File: src/rtl/multi_blob_tracker.sv
// Per-colour blob centroid tracker: accumulates pixel sums per channel during a frame, then
// divides with one shared bit-serial divider and applies exponential smoothing at frame end.
module multi_blob_tracker #(
  parameter int unsigned NCOLORS      = 4,
  parameter int unsigned CBITS        = 2,
  parameter int unsigned XBITS        = 10,
  parameter int unsigned YBITS        = 9,
  parameter int unsigned ACC_BITS     = 32,
  parameter int unsigned SMOOTH_SHIFT = 1,
  parameter int unsigned MIN_COUNT    = 16
) (
  input  logic                       clk,
  input  logic                       reset,
  input  logic [CBITS-1:0]           color,
  input  logic [XBITS-1:0]           pix_x,
  input  logic [YBITS-1:0]           pix_y,
  input  logic                       pix_valid,
  input  logic                       frame_flag,
  output logic                       busy,
  output logic                       dropped,
  output logic                       out_valid,
  output logic [NCOLORS-1:0]         ch_found,
  output logic [NCOLORS*XBITS-1:0]   ch_x,
  output logic [NCOLORS*YBITS-1:0]   ch_y
);
  localparam int unsigned CH_W = (NCOLORS > 1) ? $clog2(NCOLORS) : 1;
  localparam int unsigned BC_W = (ACC_BITS > 1) ? $clog2(ACC_BITS) : 1;

  typedef enum logic [2:0] {ACCUM, LOAD, DIVX, DIVY, UPDATE, DONE} state_t;

  state_t                state;
  logic                  frame_q;
  logic [ACC_BITS-1:0]   sum_x [NCOLORS];
  logic [ACC_BITS-1:0]   sum_y [NCOLORS];
  logic [ACC_BITS-1:0]   cnt   [NCOLORS];
  logic [NCOLORS-1:0]    ovf, lock, found_r;
  logic [XBITS-1:0]      pos_x [NCOLORS];
  logic [YBITS-1:0]      pos_y [NCOLORS];
  logic [CH_W-1:0]       ch;
  logic [BC_W-1:0]       bit_cnt;
  logic [ACC_BITS-1:0]   dividend, divisor, rem, quot;
  logic [XBITS-1:0]      avg_x;

  logic                  in_range_c, ge_c, found_c;
  logic [CBITS-1:0]      col_c;
  logic [ACC_BITS:0]     add_x_c, add_y_c, add_n_c, rem_sh_c;
  logic [ACC_BITS-1:0]   rem_nx_c, quot_nx_c;
  logic [YBITS-1:0]      avg_y_c;
  logic signed [XBITS:0] dx_c, smx_c;
  logic signed [YBITS:0] dy_c, smy_c;
  logic [CH_W-1:0]       ch_nx_c;
  logic [XBITS-1:0]      pos_x_n [NCOLORS];
  logic [YBITS-1:0]      pos_y_n [NCOLORS];
  logic [NCOLORS-1:0]    lock_n, found_n;

  // Saturating add; the MSB of the result flags saturation.
  function automatic logic [ACC_BITS:0] sat_add(input logic [ACC_BITS-1:0] a,
                                                input logic [ACC_BITS-1:0] b);
    logic [ACC_BITS:0] s;
    s = {1'b0, a} + {1'b0, b};
    return s[ACC_BITS] ? {1'b1, {ACC_BITS{1'b1}}} : s;
  endfunction

  always_comb begin
    in_range_c = (32'(color) < NCOLORS);
    col_c      = in_range_c ? color : '0;
    add_x_c    = sat_add(sum_x[col_c], ACC_BITS'(pix_x));
    add_y_c    = sat_add(sum_y[col_c], ACC_BITS'(pix_y));
    add_n_c    = sat_add(cnt[col_c], ACC_BITS'(1));
    // One restoring-division step.
    rem_sh_c   = {rem, dividend[ACC_BITS-1]};
    ge_c       = (rem_sh_c >= {1'b0, divisor});
    rem_nx_c   = ge_c ? ACC_BITS'(rem_sh_c - {1'b0, divisor}) : ACC_BITS'(rem_sh_c);
    quot_nx_c  = {quot[ACC_BITS-2:0], ge_c};
    avg_y_c    = YBITS'(quot);
    ch_nx_c    = ch + CH_W'(1);
    found_c    = (cnt[ch] >= ACC_BITS'(MIN_COUNT)) && !ovf[ch];
    dx_c       = $signed({1'b0, avg_x}) - $signed({1'b0, pos_x[ch]});
    smx_c      = $signed({1'b0, pos_x[ch]}) + (dx_c >>> SMOOTH_SHIFT);
    dy_c       = $signed({1'b0, avg_y_c}) - $signed({1'b0, pos_y[ch]});
    smy_c      = $signed({1'b0, pos_y[ch]}) + (dy_c >>> SMOOTH_SHIFT);
    pos_x_n    = pos_x;
    pos_y_n    = pos_y;
    lock_n     = lock;
    found_n    = found_r;
    if (state == UPDATE) begin
      found_n[ch] = found_c;
      lock_n[ch]  = found_c;
      if (found_c) begin
        pos_x_n[ch] = lock[ch] ? XBITS'(smx_c) : avg_x;
        pos_y_n[ch] = lock[ch] ? YBITS'(smy_c) : avg_y_c;
      end
    end
  end

  always_ff @(posedge clk) begin
    if (reset) begin
      state     <= ACCUM;
      frame_q   <= 1'b0;
      busy      <= 1'b0;
      dropped   <= 1'b0;
      out_valid <= 1'b0;
      ch_found  <= '0;
      ch_x      <= '0;
      ch_y      <= '0;
      ovf       <= '0;
      lock      <= '0;
      found_r   <= '0;
      ch        <= '0;
      bit_cnt   <= '0;
      dividend  <= '0;
      divisor   <= '0;
      rem       <= '0;
      quot      <= '0;
      avg_x     <= '0;
      for (int k = 0; k < NCOLORS; k++) begin
        sum_x[k] <= '0;
        sum_y[k] <= '0;
        cnt[k]   <= '0;
        pos_x[k] <= '0;
        pos_y[k] <= '0;
      end
    end else begin
      frame_q   <= frame_flag;
      out_valid <= 1'b0;
      if (pix_valid && state != ACCUM) dropped <= 1'b1;
      case (state)
        ACCUM: begin
          if (pix_valid && in_range_c) begin
            sum_x[col_c] <= add_x_c[ACC_BITS-1:0];
            sum_y[col_c] <= add_y_c[ACC_BITS-1:0];
            cnt[col_c]   <= add_n_c[ACC_BITS-1:0];
            ovf[col_c]   <= ovf[col_c] | add_x_c[ACC_BITS] | add_y_c[ACC_BITS] | add_n_c[ACC_BITS];
          end
          if (frame_flag && !frame_q) begin
            state <= LOAD;
            busy  <= 1'b1;
          end
        end
        LOAD: begin
          ch       <= '0;
          dividend <= sum_x[0];
          divisor  <= cnt[0];
          rem      <= '0;
          quot     <= '0;
          bit_cnt  <= '0;
          state    <= DIVX;
        end
        DIVX, DIVY: begin
          rem      <= rem_nx_c;
          quot     <= quot_nx_c;
          dividend <= {dividend[ACC_BITS-2:0], 1'b0};
          bit_cnt  <= bit_cnt + BC_W'(1);
          if (bit_cnt == BC_W'(ACC_BITS - 1)) begin
            bit_cnt <= '0;
            if (state == DIVX) begin
              avg_x    <= XBITS'(quot_nx_c);
              dividend <= sum_y[ch];
              rem      <= '0;
              quot     <= '0;
              state    <= DIVY;
            end else begin
              state <= UPDATE;
            end
          end
        end
        UPDATE: begin
          pos_x   <= pos_x_n;
          pos_y   <= pos_y_n;
          lock    <= lock_n;
          found_r <= found_n;
          if (ch == CH_W'(NCOLORS - 1)) begin
            state     <= DONE;
            out_valid <= 1'b1;
            ch_found  <= found_n;
            for (int k = 0; k < NCOLORS; k++) begin
              ch_x[k*XBITS +: XBITS] <= pos_x_n[k];
              ch_y[k*YBITS +: YBITS] <= pos_y_n[k];
            end
          end else begin
            ch       <= ch_nx_c;
            dividend <= sum_x[ch_nx_c];
            divisor  <= cnt[ch_nx_c];
            rem      <= '0;
            quot     <= '0;
            state    <= DIVX;
          end
        end
        DONE: begin
          if (!frame_flag) begin
            for (int k = 0; k < NCOLORS; k++) begin
              sum_x[k] <= '0;
              sum_y[k] <= '0;
              cnt[k]   <= '0;
            end
            ovf     <= '0;
            dropped <= 1'b0;
            busy    <= 1'b0;
            state   <= ACCUM;
          end
        end
        default: state <= ACCUM;
      endcase
    end
  end
endmodule

File: config.mk
export PLATFORM = ihp-sg13g2
export DESIGN_NAME = multi_blob_tracker
export DESIGN_NICKNAME = d
export VERILOG_FILES = /design/src/rtl/multi_blob_tracker.sv
export SDC_FILE = /design/constraint.sdc
export NUM_CORES = 2
export LEC_CHECK = 0
export BUFFER_PORTS_ARGS = -buffer_cell sg13g2_buf_2
export CORE_MARGIN = 20
export CORE_UTILIZATION = 35
export DETAILED_ROUTE_END_ITERATION = 10
export GPL_TIMING_DRIVEN = 1
export PLACE_DENSITY_LB_ADDON = 0.08
export SLEW_MARGIN = 10
export SYNTH_ARGS = -nofsm -noshare
export SYNTH_HDL_FRONTEND = slang
export SYNTH_SLANG_ARGS = --single-unit
File: constraint.sdc
create_clock -name clk -period 3.7 [get_ports clk]
set_input_delay 0.185 -clock clk [delete_from_list [all_inputs] [get_ports clk]]
set_output_delay 0.185 -clock clk [all_outputs]
set_load 0.01 [all_outputs]
File: ihp-sg13g2_excerpts/config.mk
# Excerpt of ihp-sg13g2/config.mk
# A value set with ?= is a default, which the design's own settings replace.
export DONT_USE_CELLS += \
sg13g2_lgcp_1 \
sg13g2_sighold \
sg13g2_slgcp_1 \
sg13g2_dfrbp_2
export IO_PLACER_V ?= Metal2
export IO_PLACER_H ?= Metal3
export MIN_ROUTING_LAYER    ?= Metal2
export MAX_ROUTING_LAYER    ?= Metal5
File: ihp-sg13g2_excerpts/tech.lef
# Excerpt of ihp-sg13g2/lef/sg13g2_tech.lef
LAYER Metal2
  TYPE ROUTING ;
  DIRECTION VERTICAL ;
  PITCH 0.48 ;
  WIDTH 0.20 ;
END Metal2
LAYER Metal3
  TYPE ROUTING ;
  DIRECTION HORIZONTAL ;
  PITCH 0.42 ;
  WIDTH 0.20 ;
END Metal3
LAYER Metal4
  TYPE ROUTING ;
  DIRECTION VERTICAL ;
  PITCH 0.48 ;
  WIDTH 0.20 ;
END Metal4
LAYER Metal5
  TYPE ROUTING ;
  DIRECTION HORIZONTAL ;
  PITCH 0.42 ;
  WIDTH 0.20 ;
END Metal5
# Excerpt of ihp-sg13g2/lef/sg13g2_stdcell.lef
SITE CoreSite
  CLASS CORE ;
  SIZE 0.48 BY 3.78 ;
END CoreSite
File: ihp-sg13g2_excerpts/setRC.tcl
# Excerpt of ihp-sg13g2/setRC.tcl
# kohm/um and pF/um, for estimates until the routed wires are extracted.
set_layer_rc -layer Metal2 -resistance 2.53519E-03 -capacitance 1.69121E-04
set_layer_rc -layer Metal3 -resistance 1.54329E-03 -capacitance 1.82832E-04
set_layer_rc -layer Metal4 -resistance 6.31424E-04 -capacitance 1.66454E-04
set_layer_rc -layer Metal5 -resistance 6.84051E-04 -capacitance 8.57431E-05
set_wire_rc -signal -resistance 2.07259E-03 -capacitance 1.73072E-04
set_wire_rc -clock -resistance 2.48603E-03 -capacitance 1.44812E-04
File: ihp-sg13g2_excerpts/cells.lib
/* Parts of the Liberty data used for synthesis and timing (excerpt, values as in the source).
   Cells: for some kinds of gate, the type with the most instances after synthesis. Some cells of
   the worst setup path after synthesis are included. Some of that path's arcs have their delay
   table, in full. Everything else is left out. */
/* ihp-sg13g2/lib/sg13g2_stdcell_typ_1p20V_25C.lib */
library (sg13g2_stdcell_typ_1p20V_25C) {
  delay_model : table_lookup;
  capacitive_load_unit (1,pf);
  leakage_power_unit : "1pW";
  time_unit : "1ns";
  voltage_unit : "1V";
  input_threshold_pct_fall : 50;
  input_threshold_pct_rise : 50;
  nom_temperature : 25;
  nom_voltage : 1.2;
  output_threshold_pct_fall : 50;
  output_threshold_pct_rise : 50;
  slew_lower_threshold_pct_fall : 20;
  slew_lower_threshold_pct_rise : 20;
  slew_upper_threshold_pct_fall : 80;
  slew_upper_threshold_pct_rise : 80;
  operating_conditions (sg13g2_stdcell_typ_1p20V_25C) {
    process : 1;
    temperature : 25;
    voltage : 1.2;
  }
  lu_table_template (TIMING_DELAY_7x7ds1) {
    variable_1 : input_net_transition;
    variable_2 : total_output_net_capacitance;
  }
  cell (sg13g2_buf_4) {
    area : 14.5152;
    pin (X) {
      direction : "output";
      function : "A";
      timing () {
        related_pin : "A";
        timing_sense : positive_unate;
        timing_type : combinational;
        cell_rise (TIMING_DELAY_7x7ds1) {
          index_1 ("0.0186, 0.0966, 0.174, 0.3294, 0.6408, 1.263, 2.5074");
          index_2 ("0.001, 0.0936, 0.156, 0.2592, 0.432, 0.72, 1.2");
          values ( \
            "0.0708627, 0.146472, 0.190494, 0.262318, 0.382614, 0.582578, 0.915767", \
            "0.112562, 0.189354, 0.233147, 0.305124, 0.425221, 0.625319, 0.958699", \
            "0.142069, 0.221334, 0.264958, 0.336668, 0.456993, 0.657009, 0.989728", \
            "0.186016, 0.270647, 0.313167, 0.384914, 0.504516, 0.704125, 1.03711", \
            "0.250398, 0.343617, 0.387176, 0.458528, 0.576566, 0.774763, 1.10751", \
            "0.343592, 0.452729, 0.497676, 0.567669, 0.685707, 0.882699, 1.21466", \
            "0.476174, 0.609273, 0.659483, 0.731131, 0.84833, 1.04444, 1.3752" \
          );
        }
      }
    }
    pin (A) {
      direction : "input";
      capacitance : 0.00370215;
    }
  }
  cell (sg13g2_dfrbpq_1) {
    area : 48.9888;
    cell_leakage_power : 510.516;
    pin (Q) {
      direction : "output";
      function : "IQ";
    }
    pin (CLK) {
      direction : "input";
      capacitance : 0.00276968;
    }
    pin (D) {
      direction : "input";
      capacitance : 0.00141962;
    }
    pin (RESET_B) {
      direction : "input";
      capacitance : 0.00508666;
    }
    ff (IQ,IQN) {
      clear : "RESET_B'";
      clocked_on : "CLK";
      next_state : "D";
    }
  }
  cell (sg13g2_nand2_1) {
    area : 7.2576;
    cell_leakage_power : 81.2456;
    pin (Y) {
      direction : "output";
      function : "!(A*B)";
    }
    pin (A) {
      direction : "input";
      capacitance : 0.00288593;
    }
    pin (B) {
      direction : "input";
      capacitance : 0.00297812;
    }
  }
  cell (sg13g2_nand4_1) {
    area : 10.8864;
    pin (Y) {
      direction : "output";
      function : "!(A*B*C*D)";
      timing () {
        related_pin : "A";
        timing_sense : negative_unate;
        timing_type : combinational;
        cell_fall (TIMING_DELAY_7x7ds1) {
          index_1 ("0.0186, 0.0966, 0.174, 0.3294, 0.6408, 1.263, 2.5074");
          index_2 ("0.001, 0.0234, 0.039, 0.0648, 0.108, 0.18, 0.3");
          values ( \
            "0.0571422, 0.23621, 0.358715, 0.560983, 0.899797, 1.46363, 2.40448", \
            "0.0832838, 0.269501, 0.392465, 0.595222, 0.934148, 1.49842, 2.43911", \
            "0.101703, 0.302745, 0.426483, 0.629321, 0.968394, 1.53301, 2.47339", \
            "0.128065, 0.362824, 0.492718, 0.69756, 1.03638, 1.60097, 2.54196", \
            "0.166688, 0.458366, 0.607765, 0.829731, 1.17673, 1.74079, 2.68016", \
            "0.222943, 0.598115, 0.783269, 1.04512, 1.43144, 2.02012, 2.9652", \
            "0.306275, 0.798252, 1.03454, 1.36326, 1.83016, 2.50546, 3.51282" \
          );
        }
      }
    }
    pin (A) {
      direction : "input";
      capacitance : 0.00287103;
    }
    pin (B) {
      direction : "input";
      capacitance : 0.00301034;
    }
    pin (C) {
      direction : "input";
      capacitance : 0.00302907;
    }
    pin (D) {
      direction : "input";
      capacitance : 0.00299934;
    }
  }
  cell (sg13g2_o21ai_1) {
    area : 9.072;
    cell_leakage_power : 126.64;
    pin (Y) {
      direction : "output";
      function : "!((A1+A2)*B1)";
    }
    pin (A1) {
      direction : "input";
      capacitance : 0.00337155;
    }
    pin (A2) {
      direction : "input";
      capacitance : 0.0033406;
    }
    pin (B1) {
      direction : "input";
      capacitance : 0.00320963;
    }
  }
  cell (sg13g2_or2_1) {
    area : 9.072;
    pin (X) {
      direction : "output";
      function : "(A+B)";
      timing () {
        related_pin : "B";
        timing_sense : positive_unate;
        timing_type : combinational;
        cell_fall (TIMING_DELAY_7x7ds1) {
          index_1 ("0.0186, 0.0966, 0.174, 0.3294, 0.6408, 1.263, 2.5074");
          index_2 ("0.001, 0.0234, 0.039, 0.0648, 0.108, 0.18, 0.3");
          values ( \
            "0.0860163, 0.150795, 0.186651, 0.244755, 0.340859, 0.500857, 0.767174", \
            "0.117977, 0.183621, 0.219802, 0.277703, 0.373874, 0.533891, 0.800031", \
            "0.140645, 0.207804, 0.244218, 0.302437, 0.398807, 0.558768, 0.825166", \
            "0.173712, 0.24389, 0.280525, 0.338969, 0.435678, 0.595908, 0.862273", \
            "0.219241, 0.296161, 0.333912, 0.39195, 0.488291, 0.648049, 0.914875", \
            "0.278542, 0.368128, 0.406942, 0.465618, 0.561354, 0.720658, 0.987016", \
            "0.355177, 0.464747, 0.507278, 0.568846, 0.667107, 0.827075, 1.09223" \
          );
        }
      }
    }
    pin (A) {
      direction : "input";
      capacitance : 0.00246875;
    }
    pin (B) {
      direction : "input";
      capacitance : 0.00229712;
    }
  }
}
* Cells and area after synthesis, for the excerpt's cell types
Instances and area:
- nand2_1 | number 721, total area 5232.7 um2
- dfrbpq_1 | number 682, total area 33410.4 um2
- o21ai_1 | number 517, total area 4690.2 um2
- buf_4 | number 32, total area 464.5 um2
- nand4_1 | number 30, total area 326.6 um2
- or2_1 | number 28, total area 254.0 um2
- types not in the excerpt (36) | number 2540, total area 28293.6 um2
- total | number 4550, total area 72672.0 um2

* Cell delays on the worst setup path before layout
Ideal clock, no wire load.
Launch: path kind input port to flip-flop, arrival at the input port 0.1850 ns
Arcs:
- buf_16 | arc A -> X, edge in and out fall -> fall, slew at the input 0.0000 ns, output load 0.0568 pF, cell delay 0.0642 ns
- mux4_1 | arc S0 -> X, edge in and out fall -> rise, slew at the input 0.0259 ns, output load 0.0039 pF, cell delay 0.1896 ns
- buf_4 | arc A -> X, edge in and out rise -> rise, slew at the input 0.0386 ns, output load 0.0133 pF, cell delay 0.0916 ns
- and4_1 | arc D -> X, edge in and out rise -> rise, slew at the input 0.0316 ns, output load 0.0027 pF, cell delay 0.1505 ns
- buf_2 | arc A -> X, edge in and out rise -> rise, slew at the input 0.0379 ns, output load 0.0122 pF, cell delay 0.0825 ns
- nand4_1 | arc D -> Y, edge in and out rise -> fall, slew at the input 0.0374 ns, output load 0.0036 pF, cell delay 0.1095 ns
- buf_4 | arc A -> X, edge in and out fall -> fall, slew at the input 0.0820 ns, output load 0.0160 pF, cell delay 0.1034 ns
- nor3_2 | arc C -> Y, edge in and out fall -> rise, slew at the input 0.0294 ns, output load 0.0116 pF, cell delay 0.0978 ns
- and3_2 | arc C -> X, edge in and out rise -> rise, slew at the input 0.1107 ns, output load 0.0039 pF, cell delay 0.1648 ns
- buf_4 | arc A -> X, edge in and out rise -> rise, slew at the input 0.0361 ns, output load 0.0143 pF, cell delay 0.0911 ns
- and3_2 | arc C -> X, edge in and out rise -> rise, slew at the input 0.0324 ns, output load 0.0039 pF, cell delay 0.1359 ns
- buf_4 | arc A -> X, edge in and out rise -> rise, slew at the input 0.0358 ns, output load 0.0146 pF, cell delay 0.0912 ns
- [3 not listed]
- buf_4 | arc A -> X, edge in and out rise -> rise, slew at the input 0.0306 ns, output load 0.0151 pF, cell delay 0.0888 ns
- nand4_1 | arc A -> Y, edge in and out rise -> fall, slew at the input 0.0330 ns, output load 0.0026 pF, cell delay 0.0746 ns
- buf_2 | arc A -> X, edge in and out fall -> fall, slew at the input 0.0710 ns, output load 0.0136 pF, cell delay 0.1026 ns
- or4_1 | arc B -> X, edge in and out fall -> fall, slew at the input 0.0355 ns, output load 0.0036 pF, cell delay 0.1970 ns
- buf_4 | arc A -> X, edge in and out fall -> fall, slew at the input 0.0439 ns, output load 0.0141 pF, cell delay 0.0837 ns
- or2_1 | arc B -> X, edge in and out fall -> fall, slew at the input 0.0268 ns, output load 0.0036 pF, cell delay 0.0967 ns
- buf_4 | arc A -> X, edge in and out fall -> fall, slew at the input 0.0302 ns, output load 0.0303 pF, cell delay 0.0883 ns
- buf_8 | arc A -> X, edge in and out fall -> fall, slew at the input 0.0380 ns, output load 0.0396 pF, cell delay 0.0859 ns
- o21ai_1 | arc B1 -> Y, edge in and out fall -> rise, slew at the input 0.0309 ns, output load 0.0027 pF, cell delay 0.0360 ns
- buf_2 | arc A -> X, edge in and out rise -> rise, slew at the input 0.0648 ns, output load 0.0126 pF, cell delay 0.0961 ns
- a22oi_1 | arc A2 -> Y, edge in and out rise -> fall, slew at the input 0.0391 ns, output load 0.0028 pF, cell delay 0.0642 ns
- inv_1 | arc A -> Y, edge in and out fall -> rise, slew at the input 0.0524 ns, output load 0.0014 pF, cell delay 0.0303 ns
At the end point: data arrival time 2.9146 ns, data required time 3.5839 ns, slack 0.6693 ns

==> metrics.txt <==
max-slew violations 0; Max-cap violations 0; fin util 0.405; failing checks max-fanout violations; post-DP HPWL 141000 um; GRT Util Overall 0.0942; GR Overflow Total 0; nets 5387; Rel. slew slack 0.669; Power Density 260 nW/um^2; CP peak stage delay 0.37 ns; largest net degree at the start of global routing 17; max-fanout violation count 1; share of cells above drive strength 1 0.0646; I/O pin total 108; Post-Place Worst Slack -0.145 ns; peak supply drop 0.0157 V; Area Overhead vs Synth 14.0%; DR iter-0 viols 1663; endpoints failing setup 0; Setup Skew 0.0111 ns; Tmin final 3.33 ns; period utilization 0.899; vias in the first global route 34103; Die H 496 um; status finished with violations; DR WL/cell 33.8 um; Placer Congestion 0.470; leak pwr 7970 nW; Critical Path Start Type input pin; worst-path maximum fanout 8; Pwr Total 0.0215 W; CTS tree built; clock sinks 682; vias per std cell 6.26; DIE AREA 246000 sq um; Antenna Cells 0; worst-skew pair later-pin latency 0.36 ns; root buf cell buf_16; worst min path class in2reg; CTS H-tree lvls 4; Critical Path RT 3.92 ns; Via Count 33604; Crit path top cell by count buf_1; Chip Width 496 um; WP buf/inv 7; RSZ-0062 raised after global routing no; mapped cell area 72700 sq um; final wirelength 181000 um; clk slew on worst S/H paths 0.03 ns; Max Buffers Root-to-Sink 3; Hold Fails Final Rpt 0; standard-cell rows 119; initial antenna violation count 1; post-route DRC violation count 0; Yosys warning total 1; post-synthesis sequential area ratio 0.460; TritonCTS Buffers 103; slowest CP cell buf_1; Fmax achieved 0.301 GHz; Starting Density 0.355; Syn Inst Count 4550; WS Path Type in2reg; Yosys reg bits 682; crit end category flop; synth unique cells 42; Avg Inst Size Synth 16.0 sq um; post-route antenna net violation count 0; port bufs 107; Pre-antenna DRT Iters 4; tap cell count 0; CP Data Arrival Time 3.54 ns; Worst-Margin Slew 0.830 ns; fillers 12830; min setup slack post-route 0.375 ns; core area 205000 sq um; delay-heaviest family, CP buffers and inverters; worst-path cell chain buf_2 -> buf_1 -> buf_1 -> buf_1 -> buf_1 -> mux4_1 -> and2_1 -> nand2_1 -> inv_1 -> nand3_1 -> nor4_2 -> nand4_1 -> nor3_2 -> and2_2 -> buf_2 -> nor2_2 -> o21ai_1; first-pass GRT wire length 267000 um
[cells by family (layout without fill, tap and decap cells)]
| logic type | after synthesis | in the layout | share of synthesized area |
|---|---|---|---|
| flops | 682 | 682 | 0.460 |
| simple gates | 1560 | 1560 | 0.177 |
| mux | 210 | 210 | 0.0923 |
| compound gates | 1191 | 1191 | 0.162 |
| other cells | 1 | 682 | 0.0000999 |
| xor+xnor | 149 | 149 | 0.0298 |
| buf+inv | 757 | 897 | 0.0793 |
[synthesized netlist by cell type (all sizes together)]
| cell type | instances | share of area |
|---|---|---|
| and2 | 92 | 0.012 |
| nor3 | 79 | 0.010 |
| nand3b | 15 | 0.0026 |
| and4 | 7 | 0.0014 |
| nor2 | 282 | 0.029 |
| nand4 | 30 | 0.0045 |
| nor4 | 44 | 0.0069 |
| nand3 | 74 | 0.0092 |
| or2 | 28 | 0.0035 |
| mux2 | 65 | 0.016 |
| xnor2 | 105 | 0.021 |
| nor2b | 44 | 0.0056 |
| xor2 | 44 | 0.0088 |
| mux4 | 145 | 0.076 |
| tiehi | 1 | 0.00010 |
| a22oi | 197 | 0.029 |
| or4 | 8 | 0.0016 |
| dfrbpq | 682 | 0.46 |
| or3 | 17 | 0.0030 |
| nand2 | 726 | 0.073 |
| o21ai | 517 | 0.065 |
| a21oi | 364 | 0.046 |
| buf | 531 | 0.062 |
| inv | 226 | 0.017 |
| a221oi | 72 | 0.014 |
| and3 | 20 | 0.0035 |
| a21o | 41 | 0.0072 |
| nand2b | 94 | 0.012 |
[area by class of cell]
cell class / instances / area (sq um) / area share
timing repair buffer: 557 / 4620 / 0.0557
inverter: 226 / 1230 / 0.0148
clock buffer: 114 / 5170 / 0.0624
multi-input combinational: 3110 / 33500 / 0.404
tie: 682 / 4950 / 0.0597
sequential: 682 / 33400 / 0.403
[timing repair]
action	CTS	global route
gates resized for setup	0	2
setup buffers	0	2
setup endpoints to repair	0	31
hold buffers	3	0
hold endpoints to repair	4	0
[placed cells by master, fill, tap and decap left out, drive strengths merged, types with 44 or more instances in the layout]
cell / count
nand2: 726
tiehi: 682
dfrbpq: 682
buf: 668
o21ai: 517
a21oi: 364
nor2: 282
inv: 226
a22oi: 197
mux4: 145
xnor2: 105
nand2b: 94
and2: 92
nor3: 79
nand3: 74
a221oi: 72
mux2: 65
xor2: 44
nor4: 44
nor2b: 44
[registers in the layout, indices dropped and copies added, names as in the netlist, named ones only]
signal	cells
out_valid	1
dropped	1
ch_found	4
divisor	32
rem	32
dividend	32
frame_q	1
pos_x	40
lock	4
found_r	3
pos_y	36
ch_x	40
sum_y	128
bit_cnt	5
ch_y	36
cnt	128
sum_x	128
state	3
busy	1
ovf	4
quot	9
avg_x	10
ch	2
[per-layer routing]
metal | part of all wire | track usage | wire length, um | up-vias
Metal5 | 0.00044 | 0 | 79 | -
Metal4 | 0.020 | 0.000539 | 3710 | 12
Metal3 | 0.45 | 0.155 | 81300 | 522
Metal2 | 0.53 | 0.228 | 96200 | 15817
Metal1 | - | - | - | 17253
[per-stage QoR]
step / setup TNS (ns) / cells / area, sq um / hold slack, ns
detailed placement: -9.81 / 5252 / 77600 / 0.288
global route: 0 / 5371 / 82900 / 0.117
global placement: -3.70 / 5252 / 77600 / 0.281
floorplan: 0 / 5231 / 77600 / 0.263
CTS: 0 / 5369 / 82900 / 0.0895
finish: 0 / 5371 / 82900 / 0.198
[path summary, 6_finish.rpt]
check	from	endpoint	slack (ns)	depth (start not counted)
setup / recovery	color[0]	sum_y[0][17]	0.37	17
setup reg to reg	ch[1]	ch_x[38]	0.37	16
hold reg to reg	rem[26]	rem[26]	0.29	2
hold / removal	pix_y[0]	sum_y[1][0]	0.20	4
[worst min-delay path, delay by kind of cell]
kind	cells	cell delay (ns)
AND/OR/NAND/NOR	1	0.07
buffers and inverters	1	0.08
AO/OA/AOI/OAI	2	0.17
[report_power, final]
group	switching (W)	total, W	internal [W]
clock network	0.00239	0.00687	0.00447
registers	0.000278	0.0108	0.0106
logic	0.00228	0.00381	0.00153
Power figures use the tool's default switching activity.
